[src/rtl/rf_wb_sched_pkg.sv]
// Shared constants for the register-file write-back scheduler.
// Requester indices select bits of the arbiter request/grant vectors.
package rf_pkg;
  localparam int DATA_W   = 8;
  localparam int ADDR_W   = 3;
  localparam int NUM_REGS = 1 << ADDR_W;
  localparam int REQ_ALU  = 0;
  localparam int REQ_MEM  = 1;
endpackage

[src/rtl/rf_wb_sched_if.sv]
// Bundle of producer, issue and register-file-port signals for rf_wb_sched.
// sb_err exists only when RF_SB_CHECK_EN is defined.
interface rf_wb_sched_if;
  import rf_pkg::*;

  logic              alu_valid;
  logic              alu_ready;
  logic [ADDR_W-1:0] alu_rd;
  logic [DATA_W-1:0] alu_data;
  logic              mem_valid;
  logic              mem_ready;
  logic [ADDR_W-1:0] mem_rd;
  logic [DATA_W-1:0] mem_data;
  logic              issue_valid;
  logic [ADDR_W-1:0] issue_rd;
  logic [ADDR_W-1:0] rs1;
  logic [ADDR_W-1:0] rs2;
  logic              stall;
  logic              RegWrite;
  logic [ADDR_W-1:0] Register_Destination;
  logic [DATA_W-1:0] wb_data;
  logic [NUM_REGS-1:0] busy_vec;
`ifdef RF_SB_CHECK_EN
  logic              sb_err;
`endif

  modport master (
    output alu_valid, alu_rd, alu_data, mem_valid, mem_rd, mem_data,
           issue_valid, issue_rd, rs1, rs2,
    input  alu_ready, mem_ready, stall, RegWrite, Register_Destination,
           wb_data, busy_vec
`ifdef RF_SB_CHECK_EN
    , input sb_err
`endif
  );

  modport slave (
    input  alu_valid, alu_rd, alu_data, mem_valid, mem_rd, mem_data,
           issue_valid, issue_rd, rs1, rs2,
    output alu_ready, mem_ready, stall, RegWrite, Register_Destination,
           wb_data, busy_vec
`ifdef RF_SB_CHECK_EN
    , output sb_err
`endif
  );
endinterface

[src/rtl/rf_wb_sched_rr_arb2.sv]
// Two-way round-robin arbiter; the pointer names the requester that wins a tie
// and flips to the other requester after every granted transfer.
module rr_arb2
  import rf_pkg::*;
(
  input  logic       clk,
  input  logic       rst,
  input  logic [1:0] req,
  input  logic       advance,
  output logic [1:0] gnt
);
  logic ptr_q, ptr_d;

  always_comb begin
    gnt = 2'b00;
    if (req == 2'b11) begin
      gnt[REQ_MEM] = ptr_q;
      gnt[REQ_ALU] = ~ptr_q;
    end else begin
      gnt = req;
    end
  end

  always_comb begin
    ptr_d = ptr_q;
    if (advance) ptr_d = gnt[REQ_ALU];
  end

  always_ff @(posedge clk or posedge rst) begin
    if (rst) ptr_q <= 1'b0;
    else     ptr_q <= ptr_d;
  end
endmodule

[src/rtl/rf_wb_sched.sv]
// Write-back scheduler: shares the register-file write port between ALU and
// load results and stalls issue on RAW/WAW hazards. Optional RF_SB_CHECK_EN adds sb_err.
module rf_wb_sched
  import rf_pkg::*;
(
  input  logic          clk,
  input  logic          rst,
  rf_wb_sched_if.slave  bus
);
  logic [1:0]          req, gnt;
  logic                xfer;
  logic                issue_acc;
  logic                we_q, we_d;
  logic [ADDR_W-1:0]   dst_q, dst_d;
  logic [DATA_W-1:0]   data_q, data_d;
  logic [NUM_REGS-1:0] busy_q, busy_d;

  assign req = {bus.mem_valid, bus.alu_valid};

  rr_arb2 u_arb (
    .clk     (clk),
    .rst     (rst),
    .req     (req),
    .advance (xfer),
    .gnt     (gnt)
  );

  assign bus.alu_ready = gnt[REQ_ALU] & ~rst;
  assign bus.mem_ready = gnt[REQ_MEM] & ~rst;
  assign xfer          = (|gnt) & ~rst;

  // Hazard check sees registered busy only, so a RAW read waits until after RegWrite.
  assign bus.stall = bus.issue_valid &
                     (busy_q[bus.rs1] | busy_q[bus.rs2] | busy_q[bus.issue_rd]);
  assign issue_acc = bus.issue_valid & ~bus.stall;

  always_comb begin
    we_d   = xfer;
    dst_d  = dst_q;
    data_d = data_q;
    if (xfer && gnt[REQ_MEM]) begin
      dst_d  = bus.mem_rd;
      data_d = bus.mem_data;
    end else if (xfer) begin
      dst_d  = bus.alu_rd;
      data_d = bus.alu_data;
    end
  end

  // Clear applied before set so an issue to the register being written keeps it busy.
  always_comb begin
    busy_d = busy_q;
    if (we_q)      busy_d[dst_q]        = 1'b0;
    if (issue_acc) busy_d[bus.issue_rd] = 1'b1;
  end

  always_ff @(posedge clk or posedge rst) begin
    if (rst) begin
      we_q   <= 1'b0;
      dst_q  <= '0;
      data_q <= '0;
      busy_q <= '0;
    end else begin
      we_q   <= we_d;
      dst_q  <= dst_d;
      data_q <= data_d;
      busy_q <= busy_d;
    end
  end

  assign bus.RegWrite             = we_q;
  assign bus.Register_Destination = dst_q;
  assign bus.wb_data              = data_q;
  assign bus.busy_vec             = busy_q;

`ifdef RF_SB_CHECK_EN
  logic sb_err_q, sb_err_d;

  always_comb begin
    sb_err_d = sb_err_q;
    if (we_q && !busy_q[dst_q]) sb_err_d = 1'b1;
  end

  always_ff @(posedge clk or posedge rst) begin
    if (rst) sb_err_q <= 1'b0;
    else     sb_err_q <= sb_err_d;
  end

  assign bus.sb_err = sb_err_q;
`endif
endmodule

[src/flat_wrapper.sv]
// flat-port wrapper written by rule: the top's interface ports become plain ports
module rf_wb_sched_flat import rf_pkg::*;
  (clk, rst, bus_alu_valid, bus_alu_rd, bus_alu_data, bus_mem_valid, bus_mem_rd, bus_mem_data, bus_issue_valid, bus_issue_rd, bus_rs1, bus_rs2, bus_alu_ready, bus_mem_ready, bus_stall, bus_RegWrite, bus_Register_Destination, bus_wb_data, bus_busy_vec);
  rf_wb_sched_if bus_i ();
  input  logic clk;
  input  logic rst;
  input wire logic [$bits(bus_i.alu_valid)-1:0] bus_alu_valid;
  input wire logic [$bits(bus_i.alu_rd)-1:0] bus_alu_rd;
  input wire logic [$bits(bus_i.alu_data)-1:0] bus_alu_data;
  input wire logic [$bits(bus_i.mem_valid)-1:0] bus_mem_valid;
  input wire logic [$bits(bus_i.mem_rd)-1:0] bus_mem_rd;
  input wire logic [$bits(bus_i.mem_data)-1:0] bus_mem_data;
  input wire logic [$bits(bus_i.issue_valid)-1:0] bus_issue_valid;
  input wire logic [$bits(bus_i.issue_rd)-1:0] bus_issue_rd;
  input wire logic [$bits(bus_i.rs1)-1:0] bus_rs1;
  input wire logic [$bits(bus_i.rs2)-1:0] bus_rs2;
  output wire logic [$bits(bus_i.alu_ready)-1:0] bus_alu_ready;
  output wire logic [$bits(bus_i.mem_ready)-1:0] bus_mem_ready;
  output wire logic [$bits(bus_i.stall)-1:0] bus_stall;
  output wire logic [$bits(bus_i.RegWrite)-1:0] bus_RegWrite;
  output wire logic [$bits(bus_i.Register_Destination)-1:0] bus_Register_Destination;
  output wire logic [$bits(bus_i.wb_data)-1:0] bus_wb_data;
  output wire logic [$bits(bus_i.busy_vec)-1:0] bus_busy_vec;
  assign bus_i.alu_valid = bus_alu_valid;
  assign bus_i.alu_rd = bus_alu_rd;
  assign bus_i.alu_data = bus_alu_data;
  assign bus_i.mem_valid = bus_mem_valid;
  assign bus_i.mem_rd = bus_mem_rd;
  assign bus_i.mem_data = bus_mem_data;
  assign bus_i.issue_valid = bus_issue_valid;
  assign bus_i.issue_rd = bus_issue_rd;
  assign bus_i.rs1 = bus_rs1;
  assign bus_i.rs2 = bus_rs2;
  assign bus_alu_ready = bus_i.alu_ready;
  assign bus_mem_ready = bus_i.mem_ready;
  assign bus_stall = bus_i.stall;
  assign bus_RegWrite = bus_i.RegWrite;
  assign bus_Register_Destination = bus_i.Register_Destination;
  assign bus_wb_data = bus_i.wb_data;
  assign bus_busy_vec = bus_i.busy_vec;
  rf_wb_sched u_core (.clk(clk), .rst(rst), .bus(bus_i));
endmodule
[config.mk]
export PLATFORM = ihp-sg13g2
export DESIGN_NAME = rf_wb_sched_flat
export DESIGN_NICKNAME = d
export VERILOG_FILES = /design/src/rtl/rf_wb_sched_pkg.sv /design/src/rtl/rf_wb_sched_if.sv /design/src/rtl/rf_wb_sched_rr_arb2.sv /design/src/rtl/rf_wb_sched.sv /design/src/flat_wrapper.sv
export SDC_FILE = /design/constraint.sdc
export NUM_CORES = 1
export LEC_CHECK = 0
export ABC_CLOCK_PERIOD_IN_PS = 3250
export BUFFER_PORTS_ARGS = -buffer_cell sg13g2_buf_2
export CAP_MARGIN = 30
export CORE_MARGIN = 20
export CORE_UTILIZATION = 35
export CTS_CLUSTER_SIZE = 5
export DETAILED_ROUTE_END_ITERATION = 10
export PLACE_DENSITY = 0.59
export SLEW_MARGIN = 20
export SYNTH_ARGS = -nofsm -noshare
export SYNTH_HDL_FRONTEND = slang
export SYNTH_SLANG_ARGS = --single-unit
[constraint.sdc]
create_clock -name clk -period 3.25 [get_ports clk]
set_input_delay 0.1625 -clock clk [delete_from_list [all_inputs] [get_ports clk]]
set_output_delay 0.1625 -clock clk [all_outputs]
set_load 0.1 [all_outputs]
Yosys cells after proc, flatten, opt, wreduce, memory -nomap -nowiden
Cells that the tools add are included.

operators by class
  divide/modulo/power cells = 0
  reduce and logical (&&, ||, !) cells = 5
  $lt $le $gt $ge = 6
  shift operators = 0
  equal/unequal tests = 1
  muxes and demuxes = 17
  multiply operators = 0
  add/subtract/negate cells = 0
  bitwise operators = 13

operators by type and width
  cell                                                                                  count
  8-bit two-way mux                                                                     4
  3-bit by 4-bit < comparator with 1-bit output (second input constant)                 4
  1-bit binary-select mux with 3-bit select                                             3
  8-bit AND                                                                             1
  8-bit NOT                                                                             1
  8-bit OR                                                                              1
  1-bit demux with 3-bit select                                                         2
  3-bit by 1-bit greater-or-equal comparator with 1-bit output (second input constant)  2
  3-bit two-way mux                                                                     2
  1-bit AND                                                                             5
  1-bit two-way mux                                                                     5
  1-bit logical AND                                                                     3
  1-bit NOT                                                                             3
  2-bit equality test (second input constant)                                           1
  2-bit two-way mux                                                                     1
  1-bit OR                                                                              2
  2-bit nonzero test                                                                    1
  2-bit OR reduction                                                                    1

storage, ports and cells
  logic and storage cells = 47
  output and inout port bits = 23
  memory bits (writable) = 0
  input port bits = 36
  register bits after elaboration = 21
  memories = 0
  ROM bits = 0
  bits in latches = 0

Logic depth before layout (Yosys ltp)
Gate-level depths: netlist of the first run.

  depth after elaboration = 9
  depth in mapped cells = 6
  gate-level depth less buffers = 5

By module
Synthesis of the first run repeated with hierarchy kept, for this count alone.

unflattened totals
  cell total of the unflattened synthesis = 148
  area, all modules = 2329.7 µm²

modules (own cells, without submodules)
  module       cells each  area an instance (µm²)  times used
  rf_wb_sched  139         2213.6                  1
  rr_arb2      9           116.1                   1

Worst setup path after synthesis of the first run
No wires, ideal clock.

  path type = reg-to-output
  from = register u_core.busy_q[4], in the netlist u_core.bus.busy_vec[4]
  to = output port bus_stall
  cell stages (with the launch flop) = 5
  arrival time = 1590 ps
  data required time = 3087 ps
  buffers on the path = 0
  slack = 1497 ps
  path through = dfrbpq_1 > mux4_1 > mux2_2 > a221oi_1 > a21oi_1

between the ends
  longest elaborated chain between the ends = 5
  elaborated cells between the ends (all ways) = 9
  those cells by class = mux: 6; bitwise: 3

ends and longest elaborated chain
  item                                       line                text
  from (decl)                                rf_wb_sched.sv:16   logic [NUM_REGS-1:0] busy_q, busy_d;
  from (signal assigned)                     rf_wb_sched.sv:67   busy_q <= busy_d;
  1-bit binary-select mux with 3-bit select  rf_wb_sched.sv:34   (busy_q[bus.rs1] | busy_q[bus.rs2] | busy_q[bus.issue_rd]);
  1-bit two-way mux (implied by the code)    rf_wb_sched.sv:34
  1-bit OR                                   rf_wb_sched.sv:34
  1-bit OR *                                 rf_wb_sched.sv:34
  1-bit AND *                                rf_wb_sched.sv:33   assign bus.stall = bus.issue_valid &
  to (decl)                                  flat_wrapper.sv:19  output wire logic [$bits(bus_i.stall)-1:0] bus_stall;

Mark *: on every way between the ends. The rest lies on a longest branch, timed or not. The select of a mux whose other input is x is not followed.

Worst setup path after layout of the first run
  from = register u_core.busy_q[5], in the netlist u_core.bus.busy_vec[5]
  to = output port bus_stall

The elaborated chain is that of the path after synthesis.

==> results.cfg, run 1 <==
[status]
status = completed

[timing]
drv_fanout = 0
fmax_mhz = 738
tns_ns = 0
worst_pin_slew_ns = 0.229
slew-limit-headroom_pct = 90.9
slew_violations = 0
hold_viol_final = 0
rsz0062_at_grt = no
skew_ns = 0.00344
fin_crit_sh_pct = 41.7
min_period_ns = 1.35
setup_viol = 0

[floorplan]
die_w_microns = 121
die-area_sq_um = 14600
taps = 0
initial_utilization_pct = 37.7
die_h_microns = 121
core_area_sq_um = 6100
io_pins = 59
placementRows = 20

[layout]
nets = 222
drive_above_1_share_pct = 36.4
finalNonFillerCells = 187
diodes = 0
area_growth_pct = 26.3
layout.area.seq_sq_um = 1030
final_cell_mix = buf_2, mux2_1, dfrbpq_1, o21ai_1, inv_1
final_common_cell = buf_2
n_fill_cell = 372
fin_area_sq_um = 2900
multi_input_area_sq_um = 1180

[global_routing]
grt_max_degree = 9
grt-ovfl-total = 0
antenna_found_initial = 0
grt_pass1_vias = 1194
grt_pass1_wl_microns = 8190
grtUsageTotal_pct = 5.15

[synth]
ys_ff_latch = 21
synth.area.top_cells = dfrbpq_1, mux2_1, o21ai_1
synth_largest_area_cell = dfrbpq_1
syn_area_sq_um = 2300
synth_top_cell_area_share_pct = 44.8
yosysUniqueCellTypes = 24
synthesis.nets = 154
synthCells = 118
seq_area_frac_synth_pct = 44.8
ys.flop_type = dfrbpq_1
yosysWarnings = 1
avgSynthCellArea_sq_um = 19.5

[routing]
drt-pass1-iter-count = 4
routed_wl_microns = 5340
viasPerCell = 5.85
metal3_length_microns = 2230
post_drt_wl_per_cell_microns = 28.5
drt_drc_violations_left = 0
antenna_left = 0
routed-wl-metal4_microns = 61
metal2_length_microns = 3050
num_vias = 1094
drtIter0Drc = 62

[power_and_ir_drop]
leakagePower_nw = 215
vdd_drop_max_v = 0.00280
power_per_cell_area_nw_per_um2 = 387

[clock_network]
postCtsHoldBufs = 0
h-tree-depth = 2
numClockSinks = 21
cts_resized = 0
post-cts-setup-buffers = 0
clk_pin_slew_ns = 0.04
cts_tree = done
clk_latency_ns = 0.19
clock_path_buffers = 2
cts_root_buffer = buf_4
cts_made_buffers = 5

[critical_path]
criticalPathCategory = reg2out
max_stage_delay_ns = 0.24
endpoint_kind = output pin
crit_required_ns = 3.09
crit_slowest_cell = dfrbpq_1
crit_path_cell_trace = mux4_1 > mux2_2 > a221oi_1 > a21oi_1 > buf_2
cp_max_fo = 6
critPathTopFamily = multiplexers
crit_buf_inv = 1
startpoint_type = flop
cp.arrival_ns = 1.19

[placed_design]
dp_hpwl_microns = 4470
portBuffers = 58
placed_cell_area_sq_um = 2810
gp_congestion = 0.570
placed_cells = 179

[hold_path]
hp-class = in2reg

[run]
max_cap_violations = 0
worst register-to-register path, delay by kind of cell, from the launching register on:
kind / cells / stage delay [ns]
simple gates: 1 / 0.20
buf+inv: 1 / 0.13
compound gates: 1 / 0.09
flops: 1 / 0.24
mux: 2 / 0.37
per-layer routing:
| metal | share of wire (%) | vias up | track usage [%] |
|---|---|---|---|
| Metal3 | 42 | 14 | 7.68 |
| Metal1 | - | 590 | - |
| Metal5 | 0 | - | 0 |
| Metal4 | 1.1 | 0 | 0 |
| Metal2 | 57 | 490 | 13.7 |
cells in the mapped netlist (2+ instances only):
master,instances
a22oi_1,2
mux2_1,25
buf_4,2
nand3_1,2
or3_2,3
inv_1,5
and2_1,3
or4_1,5
a21o_1,2
nand2b_1,6
a21oi_1,3
nor2b_1,3
nand2_1,6
mux4_1,3
o21ai_1,19
dfrbpq_1,21
per-stage QoR:
step           setup WS (ns)  total power, mW  hold WS, ns  utilization (%)
2_1_floorplan           1.50            0.897        0.268                -
3_3_place_gp            2.09             1.01        0.310             46.1
3_5_place_dp            2.02             1.02        0.313             46.1
4_1_cts                 1.87             1.13        0.139             47.6
5_1_grt                 1.81             1.17        0.144             47.6
6_report                1.90             1.12        0.148             47.6
state kept, by name (all words and copies together) (netlist names):
register,count
u_core.bus.Register_Destination,3
u_core.bus.busy_vec,8
u_core.bus.RegWrite,1
u_core.u_arb.ptr_q,1
u_core.bus.wb_data,8
final cells by class:
class / count / area share [%]
timing repair buffer: 65 / 19.9
multi-input combinational: 88 / 40.7
inverter: 5 / 0.938
clock inverter: 3 / 0.563
sequential: 21 / 35.5
clock buffer: 5 / 2.50
power by group:
part / total (mW) / internal, mW / switching (mW)
Clock: 0.115 / 0.0593 / 0.0552
Sequential: 0.503 / 0.443 / 0.0600
Combinational: 0.506 / 0.139 / 0.366
Total: 1.12 / 0.642 / 0.481
path summary, 6_finish.rpt:
kind | startpoint | slack [ns] | cells after the start | end
setup / recovery | u_core.bus.busy_vec[5]$_DFF_PP0_ | 1.90 | 5 | bus_stall
hold / removal | bus_mem_data[6] | 0.15 | 3 | u_core.bus.wb_data[6]$_DFFE_PP0P_
setup reg to reg | u_core.bus.busy_vec[5]$_DFF_PP0_ | 2.08 | 5 | u_core.bus.busy_vec[6]$_DFF_PP0_
hold reg to reg | u_core.bus.wb_data[3]$_DFFE_PP0P_ | 0.32 | 1 | u_core.bus.wb_data[3]$_DFFE_PP0P_
max in group asynchronous | rst | 2.55 | 4 | u_core.bus.wb_data[7]$_DFFE_PP0P_
min in group asynchronous | rst | 0.40 | 3 | u_core.bus.wb_data[5]$_DFFE_PP0P_
kinds of logic (layout without fill, tap and decap cells):
| family | count (synthesis) | after routing | synth area share (%) |
|---|---|---|---|
| flops | 21 | 21 | 44.8 |
| mux | 29 | 29 | 25.6 |
| compound gates | 28 | 28 | 12.0 |
| buf+inv | 9 | 78 | 3.87 |
| simple gates | 31 | 31 | 13.7 |
Power figures use the tool's default switching activity.
==> run 2: changes to the inputs <==
Settings changed: ABC_CLOCK_PERIOD_IN_PS 3250 to 1350.
Clock period 3.25 ns to 1.35 ns, I/O delays scaled along.
==> results.cfg, run 2 (synthesis results as in run 1) <==
[status]
status = completed

[clock_network]
cts_root_buffer = buf_4
h-tree-depth = 2
cts_resized = 0
numClockSinks = 21
clk_pin_slew_ns = 0.04
postCtsHoldBufs = 0
cts_made_buffers = 5
clk_latency_ns = 0.19
post-cts-setup-buffers = 0
cts_tree = done
clock_path_buffers = 2

[power_and_ir_drop]
power_per_cell_area_nw_per_um2 = 937
swShare_pct = 42.6
intPower_mw = 1.57
vdd_drop_max_v = 0.00945
combPwrFrac_pct = 44.9
p_sw_mw = 1.17
share_seq_of_total_power_pct = 44.8
clkPwrFrac_pct = 10.4
leakagePower_nw = 215
fin_total_pwr_mw = 2.74

[routing]
num_vias = 1086
metal2_length_microns = 3170
drt-pass1-iter-count = 2
highest_layer = Metal4
drt_drc_violations_left = 0
drtIter0Drc = 16
routed_wl_microns = 5380
routed-wl-metal4_microns = 10
post_drt_wl_per_cell_microns = 28.8
metal3_length_microns = 2200
viasPerCell = 5.81
antenna_left = 0

[timing]
tns_ns = 0
hold_ws_ns = 0.0498
fmax_mhz = 801
setup_viol = 0
slew-limit-headroom_pct = 90.9
slew_violations = 0
fin_crit_sh_pct = 92.4
worst_pin_slew_ns = 0.228
rsz0062_at_grt = no
skew_ns = 0.00345
drv_fanout = 0
hold_viol_final = 0
min_period_ns = 1.25

[placed_design]
gp_congestion = 0.539
portBuffers = 58
dp_hpwl_microns = 4490
placed_cell_area_sq_um = 2830

[run]
max_cap_violations = 0

[global_routing]
grtUsageTotal_pct = 5.07
antenna_found_initial = 0
grt_pass1_vias = 1173
grt-ovfl-total = 0
grt_pass1_wl_microns = 7970
grt_max_degree = 9

[floorplan]
io_pins = 59
taps = 0
die_h_microns = 121
die_w_microns = 121
core_area_sq_um = 6100
initial_utilization_pct = 37.7
placementRows = 20
die-area_sq_um = 14600

[layout]
final_cell_mix = buf_2, mux2_1, o21ai_1, dfrbpq_1
n_fill_cell = 365
area_growth_pct = 27.3
fin_area_sq_um = 2920
post-route-util_pct = 47.9
drive_above_1_share_pct = 41.7
final_common_cell = buf_2
diodes = 0
nets = 222

[critical_path]
endpoint_kind = output pin
crit_required_ns = 1.28
cp.arrival_ns = 1.18
criticalPathCategory = reg2out
startpoint_type = flop
rrSetupSlack_ns = 0.22
cp_max_fo = 6

[hold_path]
hp-class = in2reg
[run 2: cell types whose count changed in the layout (fill, tap and decap cells not counted)]
| cell | before | now |
|---|---|---|
| a21oi_1 | 3 | 2 |
| a21oi_2 | 1 | 2 |
| buf_1 | 7 | 6 |
| buf_2 | 58 | 59 |
| dfrbpq_1 | 21 | 13 |
| dfrbpq_2 | 0 | 8 |
[run 2: power by group through the flow]
stage / registers (mW) / logic, mW / clock network [mW]
CTS: 1.23 / 1.24 / 0.290
global route: 1.24 / 1.29 / 0.318
detailed placement: 1.23 / 1.24 / 0
finish: 1.23 / 1.23 / 0.284
global placement: 1.22 / 1.23 / 0
floorplan: 1.78 / 0.409 / 0
[run 2: final cells by class]
class                      count  area, sq um  area share, %
multi-input combinational     88         1180           40.5
sequential                    21         1040           35.7
timing repair buffer          65          579           19.8
clock buffer                   5         72.6           2.48
inverter                       5         27.2          0.931
clock inverter                 3         16.3          0.559
[run 2: worst paths after layout]
kind,startpoint,end,cells after the start
max in group asynchronous,rst,u_core.bus.busy_vec[6]$_DFF_PP0_,4
max,u_core.bus.busy_vec[5]$_DFF_PP0_,bus_stall,5
min in group asynchronous,rst,u_core.bus.Register_Destination[0]$_DFFE_PP0P_,3
max reg2reg,u_core.bus.busy_vec[5]$_DFF_PP0_,u_core.bus.busy_vec[0]$_DFF_PP0_,5
min reg2reg,u_core.bus.wb_data[0]$_DFFE_PP0P_,u_core.bus.wb_data[0]$_DFFE_PP0P_,1
min,bus_mem_data[6],u_core.bus.wb_data[6]$_DFFE_PP0P_,3
[run 2: routing by layer]
metal | track usage, % | vias to the layer above
Metal2 | 13.4 | 494
Metal4 | 0 | 0
Metal3 | 7.61 | 4
Metal1 | - | 588
Metal5 | 0 | -
[run 2: critical path, stage by stage (launching register included)]
cell and delay, ns:
dfrbpq_2 0.21, mux4_1 0.21, mux2_2 0.17, a221oi_1 0.12
a21oi_2 0.08, buf_2 0.20
[run 2: stage by stage]
stage / std cells / worst slack [ns]
final: 187 / 0.102
after global routing: 187 / 0.0250
after CTS: 187 / 0.0867
after detailed placement: 179 / 0.240
after global placement: 179 / 0.296
after floorplan: 118 / 0.0139
==> run 3: changes to the inputs <==
Settings changed: SETUP_SLACK_MARGIN from default to 0.2.
==> results.cfg, run 3 (synthesis results as in run 1) <==
[status]
status = completed

[floorplan]
io_pins = 59
die_h_microns = 121
core_area_sq_um = 6100
taps = 0
placementRows = 20
die-area_sq_um = 14600
die_w_microns = 121
initial_utilization_pct = 37.7

[timing]
skew_ns = 0.00401
fin_crit_sh_pct = 85.2
setup_viol = 0
slew_violations = 0
hold_viol_final = 0
worst_pin_slew_ns = 0.225
fmax_mhz = 869
slew-limit-headroom_pct = 91.0
tns_ns = 0
min_period_ns = 1.15
rsz0062_at_grt = yes
drv_fanout = 0
hold_ws_ns = 0.0455

[critical_path]
crit_required_ns = 1.28
reg2reg_to = u_core.bus.busy_vec[4]$_DFF_PP0_
criticalPathCategory = reg2out
rrSetupSlack_ns = 0.25
endpoint_kind = output pin
cp.arrival_ns = 1.08
startpoint_type = flop
cp_max_fo = 3
reg2reg_depth = 5
rr_startpoint = u_core.bus.busy_vec[1]$_DFF_PP0_

[placed_design]
placed_cells = 180
placed_cell_area_sq_um = 2840
gp_congestion = 0.569
portBuffers = 58
dp_hpwl_microns = 4560

[routing]
drt-pass1-iter-count = 4
drtIter0Drc = 93
post_drt_wl_per_cell_microns = 27.5
num_vias = 1176
antenna_left = 0
routed_wl_microns = 5720
viasPerCell = 5.65
drt_drc_violations_left = 0

[global_routing]
grt_pass1_wl_microns = 8510
grtUsageTotal_pct = 5.42
grt-ovfl-total = 0
grt_max_degree = 9
grt_pass1_vias = 1279
antenna_found_initial = 0

[clock_network]
postCtsHoldBufs = 0
clk_pin_slew_ns = 0.04
h-tree-depth = 2
clk_latency_ns = 0.19
numClockSinks = 21
cts_root_buffer = buf_4
clock_path_buffers = 2
cts_made_buffers = 5
cts_tree = done

[layout]
fin_area_sq_um = 3110
finalNonFillerCells = 208
diodes = 0
final_cell_mix = buf_2, mux2_1, buf_1, o21ai_1, dfrbpq_1
final_common_cell = buf_2
nets = 243
drive_above_1_share_pct = 39.9
post-route-util_pct = 51.0
area_growth_pct = 35.4

[hold_path]
worstHoldPathCells = 3
min_to = u_core.bus.wb_data[6]$_DFFE_PP0P_
min_from = bus_mem_data[6]
hp-class = in2reg

[power_and_ir_drop]
vdd_drop_max_v = 0.00643
leakagePower_nw = 201
power_per_cell_area_nw_per_um2 = 929

[run]
max_cap_violations = 0
[run 3: layout make-up]
cell class	count	area, sq um
Multi-Input combinational cell	88	1190
Timing Repair Buffer	86	757
Clock buffer	5	72.6
Clock inverter	3	16.3
Inverter	5	27.2
Sequential cell	21	1040
Fill cell	372	2990
[run 3: power by group]
| group | internal [mW] | switching (mW) | total, mW |
|---|---|---|---|
| clock network | 0.143 | 0.141 | 0.285 |
| logic | 0.445 | 0.980 | 1.42 |
| registers | 1.09 | 0.0917 | 1.18 |
| total | 1.67 | 1.21 | 2.89 |
[run 3: timing repair]
item / 4_1_cts / 5_1_grt
resized for setup: 3 / 3
setup endpoints to repair: 2 / 4
gates cloned: 0 / 0
setup buffers: 13 / 7
pin swaps: 1 / 2
[run 3: worst max-delay path by stage]
stage | slack [ns] | end | startpoint
CTS | 0.17 | bus_stall | u_core.bus.busy_vec[3]$_DFF_PP0_
global placement | 0.29 | u_core.bus.busy_vec[4]$_DFF_PP0_ | u_core.bus.busy_vec[7]$_DFF_PP0_
global route | 0.13 | bus_stall | u_core.bus.busy_vec[7]$_DFF_PP0_
finish | 0.20 | bus_stall | u_core.bus.busy_vec[7]$_DFF_PP0_
detailed placement | 0.26 | u_core.bus.busy_vec[0]$_DFF_PP0_ | u_core.bus.busy_vec[4]$_DFF_PP0_
floorplan | 0.16 | bus_stall | u_core.bus.busy_vec[7]$_DFF_PP0_
[run 3: critical path, stage by stage (launching register included)]
cell and delay (ns):
dfrbpq_2 0.19, buf_2 0.08, mux2_1 0.12, mux4_1 0.22, a21oi_2 0.08, a21oi_2 0.08, buf_8 0.12
[run 3: through the flow]
step / total power [mW] / setup WS (ns)
detailed placement: 2.47 / 0.262
finish: 2.89 / 0.200
CTS: 2.85 / 0.172
global placement: 2.45 / 0.294
floorplan: 2.19 / 0.161
global route: 3.01 / 0.135
[run 3: per-layer routing]
metal | track usage (%) | vias up | wire length [microns]
Metal5 | 0 | - | 0
Metal4 | 0 | 0 | 51
Metal3 | 8.03 | 16 | 2310
Metal2 | 14.5 | 527 | 3350
Metal1 | - | 633 | -
